[src/rtl/counter_sequencer.sv]
// Run/stop and direction sequencer for the 4-bit display counter: debounced buttons,
// tick prescaler and the count register feeding the 7-segment encoder.
module counter_sequencer #(
    parameter int DIV      = 12587500,
    parameter int DEBOUNCE = 500000,
    parameter int CNT_MAX  = 15
) (
    input  logic       CLK,
    input  logic       RST,
    input  logic       BTN_RUN,
    input  logic       BTN_DIR,
    input  logic       BTN_CLR,
    input  logic       MODE_BOUNCE,
    output logic [3:0] COUNT,
    output logic       ADD_SUB,
    output logic       TICK,
    output logic       RUNNING
);

    localparam int PRE_W = $clog2(DIV);
    localparam int DB_W  = $clog2(DEBOUNCE + 1);

    localparam logic [PRE_W-1:0] PRE_LAST = PRE_W'(DIV - 1);
    localparam logic [DB_W-1:0]  DB_LAST  = DB_W'(DEBOUNCE - 1);
    localparam logic [3:0]       CMAX     = 4'(CNT_MAX);

    localparam logic [0:0] ST_STOP = 1'b0;
    localparam logic [0:0] ST_RUN  = 1'b1;

    // Button bit order: [0]=run, [1]=dir, [2]=clr
    logic [2:0]      btn_raw;
    logic [2:0]      sync_p0;
    logic [2:0]      sync_p1;
    logic [2:0]      filt;
    logic [2:0]      filt_d;
    logic [2:0]      prs;
    logic [DB_W-1:0] db_cnt [3];

    logic             prs_run;
    logic             prs_dir;
    logic             prs_clr;

    logic [0:0]       state;
    logic [0:0]       state_n;
    logic [PRE_W-1:0] pre;
    logic [PRE_W-1:0] pre_n;
    logic [3:0]       count_n;
    logic             add_sub_n;
    logic             tick_n;
    logic             step_ev;

    function automatic logic [3:0] step_count(input logic [3:0] c, input logic up,
                                              input logic bounce);
        logic [3:0] r;
        if (up) begin
            if (c < CMAX)    r = c + 4'd1;
            else if (bounce) r = CMAX - 4'd1;
            else             r = 4'd0;
        end else begin
            if (c != 4'd0)   r = c - 4'd1;
            else if (bounce) r = 4'd1;
            else             r = CMAX;
        end
        return r;
    endfunction

    function automatic logic step_dir(input logic [3:0] c, input logic up,
                                      input logic bounce);
        logic r;
        r = up;
        if (bounce && up && (c == CMAX))    r = 1'b0;
        if (bounce && !up && (c == 4'd0))   r = 1'b1;
        return r;
    endfunction

    assign btn_raw = {BTN_CLR, BTN_DIR, BTN_RUN};

    // Stage p0/p1: two-flop synchroniser on the raw buttons
    always_ff @(posedge CLK) begin
        if (RST) begin
            sync_p0 <= '0;
            sync_p1 <= '0;
        end else begin
            sync_p0 <= btn_raw;
            sync_p1 <= sync_p0;
        end
    end

    // Debounce filter and registered rising-edge press pulse
    always_ff @(posedge CLK) begin
        if (RST) begin
            filt   <= '0;
            filt_d <= '0;
            prs    <= '0;
            for (int b = 0; b < 3; b++) db_cnt[b] <= '0;
        end else begin
            filt_d <= filt;
            prs    <= filt & ~filt_d;
            for (int b = 0; b < 3; b++) begin
                if (sync_p1[b] == filt[b]) begin
                    db_cnt[b] <= '0;
                end else if (db_cnt[b] == DB_LAST) begin
                    filt[b]   <= sync_p1[b];
                    db_cnt[b] <= '0;
                end else begin
                    db_cnt[b] <= db_cnt[b] + DB_W'(1);
                end
            end
        end
    end

    assign prs_run = prs[0];
    assign prs_dir = prs[1];
    assign prs_clr = prs[2];

    // Clear wins over everything; a direction press lets a coincident step use the old direction
    always_comb begin
        step_ev   = (state == ST_RUN) && (pre == PRE_LAST);
        state_n   = state;
        pre_n     = '0;
        count_n   = COUNT;
        add_sub_n = ADD_SUB;
        tick_n    = 1'b0;
        if (state == ST_RUN) pre_n = step_ev ? '0 : pre + PRE_W'(1);
        if (prs_clr) begin
            count_n = '0;
            pre_n   = '0;
        end else begin
            if (step_ev) begin
                count_n   = step_count(COUNT, ADD_SUB, MODE_BOUNCE);
                add_sub_n = step_dir(COUNT, ADD_SUB, MODE_BOUNCE);
                tick_n    = 1'b1;
            end
            if (prs_dir) add_sub_n = ~ADD_SUB;
            if (prs_run) begin
                state_n = (state == ST_RUN) ? ST_STOP : ST_RUN;
                pre_n   = '0;
            end
        end
    end

    always_ff @(posedge CLK) begin
        if (RST) begin
            state   <= ST_STOP;
            pre     <= '0;
            COUNT   <= '0;
            ADD_SUB <= 1'b1;
            TICK    <= 1'b0;
            RUNNING <= 1'b0;
        end else begin
            state   <= state_n;
            pre     <= pre_n;
            COUNT   <= count_n;
            ADD_SUB <= add_sub_n;
            TICK    <= tick_n;
            RUNNING <= (state_n == ST_RUN);
        end
    end

endmodule
[config.mk]
export PLATFORM = ihp-sg13g2
export DESIGN_NAME = counter_sequencer
export DESIGN_NICKNAME = d
export VERILOG_FILES = /design/src/rtl/counter_sequencer.sv
export SDC_FILE = /design/constraint.sdc
export NUM_CORES = 1
export LEC_CHECK = 0
export BUFFER_PORTS_ARGS = -buffer_cell sg13g2_buf_4
export CAP_MARGIN = 5
export CORE_UTILIZATION = 60
export CTS_CLUSTER_DIAMETER = 30
export CTS_CLUSTER_SIZE = 7
export DETAILED_ROUTE_END_ITERATION = 12
export GPL_ROUTABILITY_DRIVEN = 0
export PLACE_DENSITY = 0.8
export SYNTH_ARGS = -nofsm -noshare
export SYNTH_HDL_FRONTEND = slang
export SYNTH_SLANG_ARGS = --single-unit
export TNS_END_PERCENT = 100
[constraint.sdc]
create_clock -name CLK -period 2.3 [get_ports CLK]
set_input_delay 0.23 -clock CLK [delete_from_list [all_inputs] [get_ports CLK]]
set_output_delay 0.23 -clock CLK [all_outputs]
set_load 0.01 [all_outputs]
==> results.rst, run 1 <==
.. list-table::
   :header-rows: 1

   * - Metric
     - Value
   * - Number of ports placed on the die boundary
     - 13
   * - Failing checks
     - fanout limit
   * - Initial standard-cell utilization of the core
     - 0.616
   * - Crit share post-route
     - 0.768
   * - Number of nets in the finished design
     - approximately 640
   * - Post-place instance area
     - 9910 um^2
   * - Worst Path Buf+Inv
     - 2
   * - Run status
     - complete, but fails checks
   * - Worst Path Max Fanout
     - 8
   * - Cells taking the most area after synthesis
     - sg13g2_dfrbpq_1, sg13g2_nor2_1, sg13g2_xor2_1
   * - Synthesized cell area
     - 9200 um^2
   * - Vias in the first global route
     - 3,483
   * - Fill cell total of the finished layout
     - 670
   * - Number of distinct library cells after synthesis
     - 32
   * - Total global routing track utilization
     - 0.0640
   * - Deepest clock path buffer count
     - 2
   * - Achievable frequency
     - between 500 and 600 MHz
   * - Total power per unit cell area
     - 330 nW/um^2
   * - Share of cells above drive strength 1
     - 0.0582
   * - Most used cells in the layout excluding fill and tap cells
     - sg13g2_dfrbpq_1, sg13g2_tiehi, sg13g2_nor2_1
   * - Actual slew at the worst max-slew pin
     - roughly 0.37 ns
   * - Net switching fraction of the power
     - 0.131
   * - Global-route wire length before repair
     - 19,600 um
   * - Library cell with the largest summed area after synthesis
     - sg13g2_dfrbpq_1
   * - Portion of total power attributed to sequential cells
     - 0.710
   * - Worst setup path class
     - reg -> reg
   * - Worst-path cell chain
     - nand4_1, nor2_1, nand4_1, nand2b_1, buf_1, buf_1, nor2_1
   * - Largest vdd supply drop
     - 2.95 mV
   * - Sum of negative setup slack
     - 0 ns
   * - Synth-to-layout area growth
     - 12.5%
   * - Slowest-stage cell, CP
     - sg13g2_nand4_1
   * - TritonCTS clock tree
     - done
   * - Critical Path Max Stage Delay
     - 0.34 ns
   * - Worst max-slew margin expressed relative to the limit
     - 0.851
   * - Proportion of power drawn by the clock network
     - 0.278
   * - Total of endpoints with negative setup slack in the final report
     - 0
   * - Post-Syn Instances
     - 505
   * - Initial antenna violation count
     - 0
   * - Share of Yosys cell area claimed by the top area cell type
     - 0.549
   * - NetSw
     - 447 uW
   * - Power consumption
     - 3420 uW
   * - Number of antenna diodes
     - 0
   * - DRC viols
     - 0
   * - Row Count
     - 32
   * - Number of violations reported at the end of detailed-routing iteration 0
     - approximately 220
   * - Number of max-slew violations in the final report
     - 0
   * - Post-Synthesis Mean Instance Area
     - 18.2 um^2
   * - Maximum number of pins on one net before global-route repair
     - 17
   * - CP top delay family
     - simple AND/OR/NAND/NOR gates
   * - Final hold slack
     - 0.0444 ns
   * - Clock root buffer master
     - sg13g2_buf_4
   * - Critical path data required time
     - 2.52 ns
   * - Via total after detailed routing
     - 3,400
   * - Setup Fix Bufs, Post-CTS
     - 0
   * - Total of flip-flops plus latches after synthesis
     - 103
   * - Post-cts resize count
     - 0
   * - Warning count from the yosys run
     - 1
   * - Area of the placeable core
     - 14,900 um^2
   * - CTS Hold Buffers Added
     - 0
   * - Final instance area
     - roughly 10,000 um^2
   * - Path class of the lowest-slack min-delay path
     - in -> reg
   * - Signal arrival time at the worst endpoint
     - 1.98 ns
   * - 1st-pass router iterations
     - 6
   * - Post-route clock skew
     - 0.00365 ns
   * - Final hold violation count
     - 0
   * - Die width
     - 159 um
   * - Pins over their fanout limit
     - 1
   * - Part of the power in combinational logic
     - 0.012
   * - Post-layout minimum cycle time
     - 1.77 ns
   * - Antenna violation net count after detailed routing
     - 0
   * - Clock latency reported for the late side of the worst-skew pair
     - 0.33 ns
   * - CTS sink cnt
     - 103
   * - Detailed-route wire length
     - 11,200 um
   * - Setup repair after global routing missed its margin
     - false
   * - CTS H-tree depth
     - 4
   * - Height of the die
     - 159 um
   * - Vias per inst
     - 5.35
   * - Crit. End Element
     - flip-flop
   * - Total CTS buffers
     - 17
   * - Max Cap Violations
     - 0
   * - Die area
     - 25,200 um^2
   * - Number of tap cells added at floorplan
     - 0
   * - Overflow after GRT
     - 0
   * - IO buf count
     - 12
   * - Cell internal power dissipation
     - 2970 uW
   * - Sequential fraction of the synthesis area
     - 0.549
   * - Worst Setup Start Kind
     - flip-flop
   * - Half-perimeter wire length after placement
     - 8520 um
   * - Post-CTS clock slew at the launch and capture registers of the worst setup and hold paths
     - 0.04 ns
   * - Reported leakage power
     - 0.334 uW
   * - Routed len/inst
     - 17.7 um
   * - Predominant post-synthesis flop cell
     - sg13g2_dfrbpq_1
## path summary, 6_finish.rpt
kind | depth (start not counted) | end | slack [ns] | start
max | 7 | db_cnt[1][11]$_SDFF_PN0_ | 0.53 | db_cnt[1][0]$_SDFF_PN0_
min reg2reg | 1 | prs[1]$_SDFF_PP0_ | 0.23 | filt_d[1]$_SDFF_PP0_
min | 2 | sync_p0[0]$_SDFF_PP0_ | 0.04 | BTN_RUN
max reg2reg | 7 | db_cnt[1][11]$_SDFF_PN0_ | 0.53 | db_cnt[1][0]$_SDFF_PN0_
## metrics by stage
step / setup slack [ns] / util / instances
final: 0.534 / 0.693 / 636
after floorplan: 1.13 / - / 607
after global placement: 0.754 / 0.664 / 610
after global routing: 0.408 / 0.693 / 636
after detailed placement: 0.561 / 0.664 / 610
after CTS: 0.530 / 0.693 / 636
## state kept, by name, indices dropped and copies added, names as in the netlist
name / flops
db_cnt: 57
filt: 3
pre: 24
filt_d: 3
ADD_SUB: 1
COUNT: 4
prs: 3
sync_p1: 3
TICK: 1
state: 1
sync_p0: 3
## worst reg2reg max path, delay by kind of cell (launching register included)
kind | cells | stage delay [ns]
buffers and inverters | 2 | 0.39
AND/OR/NAND/NOR | 5 | 1.04
flip-flops | 1 | 0.23
## synthesized netlist by cell type, types with 3 or more instances
cell type / n
sg13g2_buf_2: 7
sg13g2_nor2b_1: 20
sg13g2_buf_8: 7
sg13g2_and2_1: 9
sg13g2_a21oi_1: 6
sg13g2_nor4_2: 3
sg13g2_xnor2_1: 38
sg13g2_nand2b_1: 11
sg13g2_dfrbpq_1: 103
sg13g2_o21ai_1: 4
sg13g2_buf_1: 11
sg13g2_a221oi_1: 3
sg13g2_nand4_1: 20
sg13g2_nor3_1: 10
sg13g2_and4_1: 7
sg13g2_or4_1: 3
sg13g2_nor4_1: 11
sg13g2_nand3_1: 31
sg13g2_xor2_1: 44
sg13g2_mux2_1: 4
sg13g2_inv_1: 13
sg13g2_nand2_1: 32
sg13g2_and3_1: 3
sg13g2_nor2_1: 90
sg13g2_or2_1: 5
## logic make-up (layout without fill, tap and decap cells)
group / count (synthesis) / after routing / synth area share
XOR/XNOR: 82 / 82 / 0.129
multiplexers: 4 / 4 / 0.00789
AND/OR/NAND/NOR: 261 / 261 / 0.253
buffers and inverters: 40 / 69 / 0.0444
AO/OA/AOI/OAI: 14 / 14 / 0.0158
other: 1 / 103 / 0.000789
flip-flops: 103 / 103 / 0.549
## layer usage
layer / global-route usage / vias up / routed length [um]
Metal5: 0 / - / 0
Metal4: 0 / 0 / 155
Metal3: 0.0927 / 46 / 4540
Metal2: 0.173 / 1453 / 6540
Metal1: - / 1901 / -
## power groups by stage
stage	combinational (uW)	sequential [uW]	clock, uW
after floorplan	34.7	2450	0
after global placement	37.6	2450	0
after detailed placement	38.2	2450	0
after CTS	38.3	2420	980
after global routing	47.8	2420	1050
final	40.6	2430	952
## cell type report
type | instances | area [um^2] | area share
clock inverters | 9 | 49.0 | 0.00473
tie cells | 103 | 748 | 0.0722
flip-flops and latches | 103 | 5050 | 0.488
repair buffers | 30 | 305 | 0.0295
inverters | 13 | 70.8 | 0.00684
clock buffers | 17 | 392 | 0.0379
multi-input cells | 361 | 3740 | 0.361
No activity file was read; power rests on OpenSTA's default activity.
==> run 2, diff against run 1 <==
==> constraint.sdc (replaced) <==
create_clock -name CLK -period 1.7 [get_ports CLK]
set_input_delay 0.17 -clock CLK [delete_from_list [all_inputs] [get_ports CLK]]
set_output_delay 0.17 -clock CLK [all_outputs]
set_load 0.01 [all_outputs]
==> run 2 against run 1 <==
  * Setup slack lost 0.31 ns
  * Clock power grew 36%
  * Critical path depth is the same
  * The flow still finishes with violations (fanout limit)
  * Cell count grew 1.3%
  * Via count shrank 1.7%
  * Largest cell class unchanged
  * Core utilization grew 0.79 points
  * Sequential power grew 35%
  * Die area is the same
  * Global-route usage shrank 0.16 points
  * Wire length shrank 2.1%
  * First-iteration DRC count shrank 33%
  * Design area grew 1.1%
==> results.rst, run 2 (synthesis gave the netlist of run 1 again) <==
.. list-table::
   :header-rows: 1

   * - Metric
     - Value
   * - Run status
     - complete, but fails checks
   * - Failing checks
     - fanout limit
   * - Cell seen most often among critical-path stages
     - sg13g2_buf_1
   * - Number of nets in the finished design
     - 643 (+1.3%)
   * - Area of the placeable core
     - 14,900 um^2 (unchanged)
   * - Fill cell total of the finished layout
     - 680 (+1.5%)
   * - Critical Path Max Stage Delay
     - 0.29 ns (-0.05 ns)
   * - Post-cts resize count
     - 0 (unchanged)
   * - Total of endpoints with negative setup slack in the final report
     - 0 (unchanged)
   * - Final hold violation count
     - 0 (unchanged)
   * - Initial antenna violation count
     - 0 (unchanged)
   * - Critical path data required time
     - 1.92 ns (-0.60 ns)
   * - Sum of negative setup slack
     - 0 ns (unchanged)
   * - Deepest clock path buffer count
     - 2 (unchanged)
   * - Global-route wire length before repair
     - 19,300 um (-1.4%)
   * - Crit share post-route
     - 0.868 (+0.100)
   * - Worst Path Max Fanout
     - 6 (-2)
   * - Path class of the lowest-slack min-delay path
     - in -> reg
   * - Achievable frequency
     - 678 MHz (+20%)
   * - Initial standard-cell utilization of the core
     - 0.616 (unchanged)
   * - DRC viols
     - 0 (unchanged)
   * - Row Count
     - 32 (unchanged)
   * - Vias per inst
     - 5.19 (-3.0%)
   * - Signal arrival time at the worst endpoint
     - 1.70 ns (-0.28 ns)
   * - Worst max-slew margin expressed relative to the limit
     - 0.890 (+0.0384)
   * - Synth-to-layout area growth
     - 13.8%
   * - Post-CTS clock slew at the launch and capture registers of the worst setup and hold paths
     - 0.04 ns (about the same)
   * - Clock root buffer master
     - sg13g2_buf_4
   * - Total power per unit cell area
     - 443 nW/um^2 (+34%)
   * - IO buf count
     - 12 (unchanged)
   * - Actual slew at the worst max-slew pin
     - 0.276 ns (-0.0963 ns)
   * - Total CTS buffers
     - 17 (unchanged)
   * - Number of ports placed on the die boundary
     - 13 (unchanged)
   * - Largest register by flop count
     - db_cnt
   * - TritonCTS clock tree
     - done
   * - CTS H-tree depth
     - 4 (unchanged)
   * - Final instance area
     - 10,500 um^2 (+1.1%)
   * - Die width
     - 159 um (unchanged)
   * - Clock latency reported for the late side of the worst-skew pair
     - 0.34 ns (about the same)
   * - Worst setup path class
     - reg -> reg
   * - Pins over their fanout limit
     - 1 (unchanged)
   * - Worst Path Buf+Inv
     - 2 (unchanged)
   * - Number of antenna diodes
     - 0 (unchanged)
   * - Largest vdd supply drop
     - 6.07 mV (+110%)
   * - Share of cells above drive strength 1
     - 0.0621 (+0.00394)
   * - Worst Setup Start Kind
     - flip-flop
   * - Detail Route Metal3 WL
     - 4460 um (-1.8%)
   * - Number of tap cells added at floorplan
     - 0 (unchanged)
   * - Sum of routed wire segments on Metal2
     - 6390 um (-2.2%)
   * - CTS sink cnt
     - 103 (unchanged)
   * - Total global routing track utilization
     - 0.0624 (-0.00159)
   * - Height of the die
     - 159 um (unchanged)
   * - Detailed-route wire length
     - 11,000 um (-2.1%)
   * - Number of max-slew violations in the final report
     - 0 (unchanged)
   * - CP top delay family
     - simple AND/OR/NAND/NOR gates
   * - Overflow after GRT
     - 0 (unchanged)
   * - Number of violations reported at the end of detailed-routing iteration 0
     - 148 (-33%)
   * - Crit. End Element
     - flip-flop
   * - End-of-flow core utilization
     - 0.701 (+0.00790)
   * - Most used cells in the layout excluding fill and tap cells
     - sg13g2_dfrbpq_1, sg13g2_tiehi, sg13g2_nor2_1
   * - Reported leakage power
     - 0.328 uW (-1.9%)
   * - Metal4 wirelength from detailed routing
     - 150 um (-3.2%)
   * - Via total after detailed routing
     - 3,341 (-1.7%)
   * - Slowest-stage cell, CP
     - sg13g2_nand4_1
   * - Post-place instance area
     - 9930 um^2 (+0.20%)
   * - Worst-path cell chain
     - or2_1, nor4_1, nand4_1, nand2_1, buf_1, buf_1, nor2_1
   * - Half-perimeter wire length after placement
     - 8210 um (-3.6%)
   * - Maximum number of pins on one net before global-route repair
     - 17 (unchanged)
   * - Antenna violation net count after detailed routing
     - 0 (unchanged)
   * - Post-route clock skew
     - 0.00368 ns (+0.0000333 ns)
   * - Setup repair after global routing missed its margin
     - false
   * - 1st-pass router iterations
     - 4 (-2)
   * - Vias in the first global route
     - 3,525 (+1.2%)
   * - Top Registers
     - db_cnt: 57 flops, pre: 24 flops, COUNT: 4 flops
   * - Flip-flop count of the largest register after layout
     - 57 (unchanged)
   * - Routed len/inst
     - 17.1 um (-3.3%)
   * - Post-layout minimum cycle time
     - 1.48 ns (-0.291 ns)
   * - Die area
     - 25,200 um^2 (unchanged)
   * - Max Cap Violations
     - 0 (unchanged)
[run 2: metal layers]
layer | vias up | part of all wire | global-route usage
Metal1 | 1917 | - | -
Metal2 | 1386 | 0.58 | 0.168
Metal3 | 38 | 0.41 | 0.0908
Metal4 | 0 | 0.014 | 0.000713
Metal5 | - | 0 | 0
[run 2: worst min-delay path, stage by stage]
cell	delay, ns
sg13g2_buf_4	0.08
sg13g2_nor3_1	0.04
sg13g2_a21oi_1	0.04
sg13g2_a221oi_1	0.06
[run 2: worst paths after layout]
kind,startpoint,to,slack (ns),cells past startpoint
worst max-delay path,pre[9]$_SDFF_PP0_,pre[14]$_SDFF_PP0_,0.22,7
worst min-delay path,MODE_BOUNCE,COUNT[3]$_SDFFE_PP0P_,0.09,4
worst max register to register,pre[9]$_SDFF_PP0_,pre[14]$_SDFF_PP0_,0.22,7
worst min register to register,filt_d[1]$_SDFF_PP0_,prs[1]$_SDFF_PP0_,0.23,1
[run 2: where the power goes]
| part | internal, uW | switching, uW |
|---|---|---|
| clock | 726 | 567 |
| combinational | 21.4 | 42.5 |
| sequential | 3280 | 3.02 |
| total | 4030 | 613 |
[run 2: what timing repair did]
action | 4_1_cts | 5_1_grt
endpoints found under the hold margin | 5 | 0
hold buffers | 6 | 0
setup buffers | 0 | 0
[run 2: final cells by class]
cell class	count	area (um^2)	area share
Tie cell	103	748	0.0714
Timing Repair Buffer	38	423	0.0404
Clock inverter	9	49.0	0.00468
Inverter	13	70.8	0.00676
Clock buffer	17	392	0.0374
Multi-Input combinational cell	361	3740	0.357
Sequential cell	103	5050	0.482
[run 2: through the flow]
step                      cells  total power, uW  setup WS (ns)  hold slack [ns]
after floorplan             607             3360          0.530            0.214
after global placement      612             3370          0.336            0.218
after detailed placement    612             3370          0.259            0.221
after CTS                   644             4670          0.233           0.0821
after global routing        644             4760         0.0412           0.0947
final                       644             4640          0.224           0.0930
==> run 3, diff against run 2 <==
--- a/config.mk
+++ b/config.mk
@@ -7,12 +7,12 @@
 export LEC_CHECK = 0
 export BUFFER_PORTS_ARGS = -buffer_cell sg13g2_buf_4
 export CAP_MARGIN = 5
-export CORE_UTILIZATION = 60
+export CORE_UTILIZATION = 55
 export CTS_CLUSTER_DIAMETER = 30
 export CTS_CLUSTER_SIZE = 7
 export DETAILED_ROUTE_END_ITERATION = 12
 export GPL_ROUTABILITY_DRIVEN = 0
-export PLACE_DENSITY = 0.8
+export PLACE_DENSITY = 0.75
 export SYNTH_ARGS = -nofsm -noshare
 export SYNTH_HDL_FRONTEND = slang
 export SYNTH_SLANG_ARGS = --single-unit
==> run 3 against run 2 <==
  * The flow still finishes with violations (fanout limit)
  * Count of clock-buffer cells in the layout is the same
  * Sequential power is essentially flat
  * First-iteration DRC count grew 9.5%
  * Clock power is essentially flat
  * Worst hold slack is essentially flat
  * Critical endpoint is now pre[19]$_SDFF_PP0_
==> results.rst, run 3 (synthesis gave the netlist of run 1 again) <==
.. list-table::
   :header-rows: 1

   * - Metric
     - Value
   * - Number of tap cells added at floorplan
     - 0 (unchanged)
   * - Die area
     - 27,000 um^2 (+7.1%)
   * - Most used cells in the layout excluding fill and tap cells
     - sg13g2_dfrbpq_1, sg13g2_tiehi, sg13g2_nor2_1
   * - Critical Path Max Stage Delay
     - 0.35 ns (+0.06 ns)
   * - Total of endpoints with negative setup slack in the final report
     - 0 (unchanged)
   * - Total CTS buffers
     - 17 (unchanged)
   * - Post-route worst setup slack
     - 0.257 ns (+0.0324 ns)
   * - Number of nets in the finished design
     - 642 (-0.16%)
   * - Largest vdd supply drop
     - 3.97 mV (-35%)
   * - Critical R2R Launch
     - pre[2]$_SDFF_PP0_
   * - Run status
     - complete, but fails checks
   * - Initial antenna violation count
     - 0 (unchanged)
   * - Max Cap Violations
     - 0 (unchanged)
   * - Worst Setup Start Kind
     - flip-flop
   * - Endpoint of the worst setup timing path
     - pre[19]$_SDFF_PP0_
   * - Post-route clock skew
     - 0.00569 ns (+0.00201 ns)
   * - Cell depth of the worst flop-to-flop path
     - 6 (-1)
   * - Cell seen most often among critical-path stages
     - sg13g2_nand4_1
   * - Post-place instance area
     - 9930 um^2 (about the same)
   * - Vias in the first global route
     - 3,570 (+1.3%)
   * - Place WS
     - 0.289 ns (+0.0305 ns)
   * - Slowest-stage cell, CP
     - sg13g2_nor4_2
   * - Achievable frequency
     - 693 MHz (+2.2%)
   * - Crit share post-route
     - 0.849 (-0.0191)
   * - Path class of the lowest-slack min-delay path
     - in -> reg
   * - Signal arrival time at the worst endpoint
     - 1.66 ns (-0.04 ns)
   * - Number of antenna diodes
     - 0 (unchanged)
   * - End-of-flow core utilization
     - 0.650 (-0.0511)
   * - Half-perimeter wire length after placement
     - 8360 um (+1.9%)
   * - Total stage count of the critical path
     - 6 (-1)
   * - TritonCTS clock tree
     - done
   * - Maximum number of pins on one net before global-route repair
     - 17 (unchanged)
   * - Number of violations reported at the end of detailed-routing iteration 0
     - 162 (+9.5%)
   * - Final instance area
     - 10,400 um^2 (-0.30%)
   * - Area of the placeable core
     - 16,000 um^2 (+7.5%)
   * - Largest register by flop count
     - db_cnt
   * - Vias per inst
     - 5.27 (+1.6%)
   * - Antenna violation net count after detailed routing
     - 0 (unchanged)
   * - CTS H-tree depth
     - 4 (unchanged)
   * - Worst Path Max Fanout
     - 7 (+1)
   * - Worst setup path class
     - reg -> reg
   * - Post-layout minimum cycle time
     - 1.44 ns (-0.0324 ns)
   * - Setup Fix Bufs, Post-CTS
     - 0 (unchanged)
   * - 1st-pass router iterations
     - 4 (unchanged)
   * - Total global routing track utilization
     - 0.0621 (-0.000288)
   * - Critical path startpoint
     - pre[2]$_SDFF_PP0_
   * - Actual slew at the worst max-slew pin
     - 0.306 ns (+0.0294 ns)
   * - Overflow after GRT
     - 0 (unchanged)
   * - Die width
     - 164 um (+3.5%)
   * - Crit. End Element
     - flip-flop
   * - Global-route wire length before repair
     - 20,000 um (+3.7%)
   * - CP top delay family
     - simple AND/OR/NAND/NOR gates
   * - Top Registers
     - db_cnt: 57 flops, pre: 24 flops, COUNT: 4 flops
   * - Synth-to-layout area growth
     - 13.4%
   * - IO buf count
     - 12 (unchanged)
   * - Initial standard-cell utilization of the core
     - 0.573 (-0.0432)
   * - Clock latency reported for the late side of the worst-skew pair
     - 0.34 ns (about the same)
   * - Post-cts resize count
     - 0 (unchanged)
   * - CTS sink cnt
     - 103 (unchanged)
   * - Row Count
     - 33 (+3.1%)
   * - DRC viols
     - 0 (unchanged)
   * - Number of ports placed on the die boundary
     - 13 (unchanged)
   * - Total power per unit cell area
     - 445 nW/um^2 (+0.41%)
   * - Flip-flop count of the largest register after layout
     - 57 (unchanged)
   * - Reported leakage power
     - 0.398 uW (+21%)
   * - Via total after detailed routing
     - 3,390 (+1.5%)
   * - Worst Path Buf+Inv
     - 1 (-1)
   * - R2r setup slk
     - 0.26 ns (+0.03 ns)
   * - Hold_sp
     - MODE_BOUNCE
   * - Failing checks
     - fanout limit
   * - Detailed-route wire length
     - 11,200 um (+1.5%)
   * - Number of max-slew violations in the final report
     - 0 (unchanged)
   * - Pins over their fanout limit
     - 1 (unchanged)
   * - Routed len/inst
     - 17.4 um (+1.7%)
   * - CTS Hold Buffers Added
     - 4 (-2)
   * - FF-to-FF End
     - pre[19]$_SDFF_PP0_
   * - Post-CTS clock slew at the launch and capture registers of the worst setup and hold paths
     - 0.04 ns (about the same)
   * - Critical path data required time
     - 1.92 ns (about the same)
   * - Worst-path cell chain
     - nand4_1, nor4_2, buf_1, nand4_1, xor2_1, nor2_2
   * - Setup repair after global routing missed its margin
     - false
   * - Clock root buffer master
     - sg13g2_buf_4
   * - Final hold violation count
     - 0 (unchanged)
   * - Final hold slack
     - 0.0925 ns (-0.000489 ns)
   * - Deepest clock path buffer count
     - 2 (unchanged)
   * - Worst max-slew margin expressed relative to the limit
     - 0.878 (-0.0117)
   * - Height of the die
     - 164 um (+3.5%)
   * - Share of cells above drive strength 1
     - 0.0575 (-0.00457)
   * - Sum of negative setup slack
     - 0 ns (unchanged)
[run 3: final cells by class]
type,instances,area [um^2]
Sequential cell,103,5050
Multi-Input combinational cell,361,3740
Fill cell,774,5610
Clock inverter,9,49.0
Clock buffer,17,392
Timing Repair Buffer,37,392
Tie cell,103,748
Inverter,13,70.8
[run 3: how the worst min path moves through the flow]
stage | endpoint | slack [ns] | depth (start not counted)
2_1_floorplan | prs[0]$_SDFF_PP0_ | 0.21 | 1
3_3_place_gp | prs[2]$_SDFF_PP0_ | 0.22 | 1
3_5_place_dp | prs[2]$_SDFF_PP0_ | 0.22 | 1
4_1_cts | COUNT[3]$_SDFFE_PP0P_ | 0.08 | 4
5_1_grt | COUNT[3]$_SDFFE_PP0P_ | 0.1 | 4
6_report | COUNT[3]$_SDFFE_PP0P_ | 0.09 | 4
[run 3: worst register-to-register path: cells and delay by family, from the launching register on]
family | cells | stage delay (ns)
buffers and inverters | 1 | 0.16
XOR/XNOR | 1 | 0.13
flip-flops | 1 | 0.22
AND/OR/NAND/NOR | 4 | 0.82
[run 3: where the power goes]
group | total, uW | internal, uW | switching, uW
logic | 61.2 | 19.0 | 42.2
clock network | 1300 | 726 | 576
registers | 3280 | 3280 | 2.94
total | 4640 | 4020 | 621
[run 3: stage by stage]
step	std cells	total power, uW
after floorplan	607	3360
after global placement	613	3370
after detailed placement	613	3370
after CTS	643	4680
after global routing	643	4780
final	643	4640
[run 3: metal layers]
metal | part of all wire | wire (um) | global-route usage | vias to the layer above
Metal1 | - | - | - | 1914
Metal4 | 0.018 | 199 | 0 | 0
Metal2 | 0.57 | 6380 | 0.164 | 1430
Metal3 | 0.41 | 4590 | 0.0925 | 46
Metal5 | 0 | 0 | 0 | -
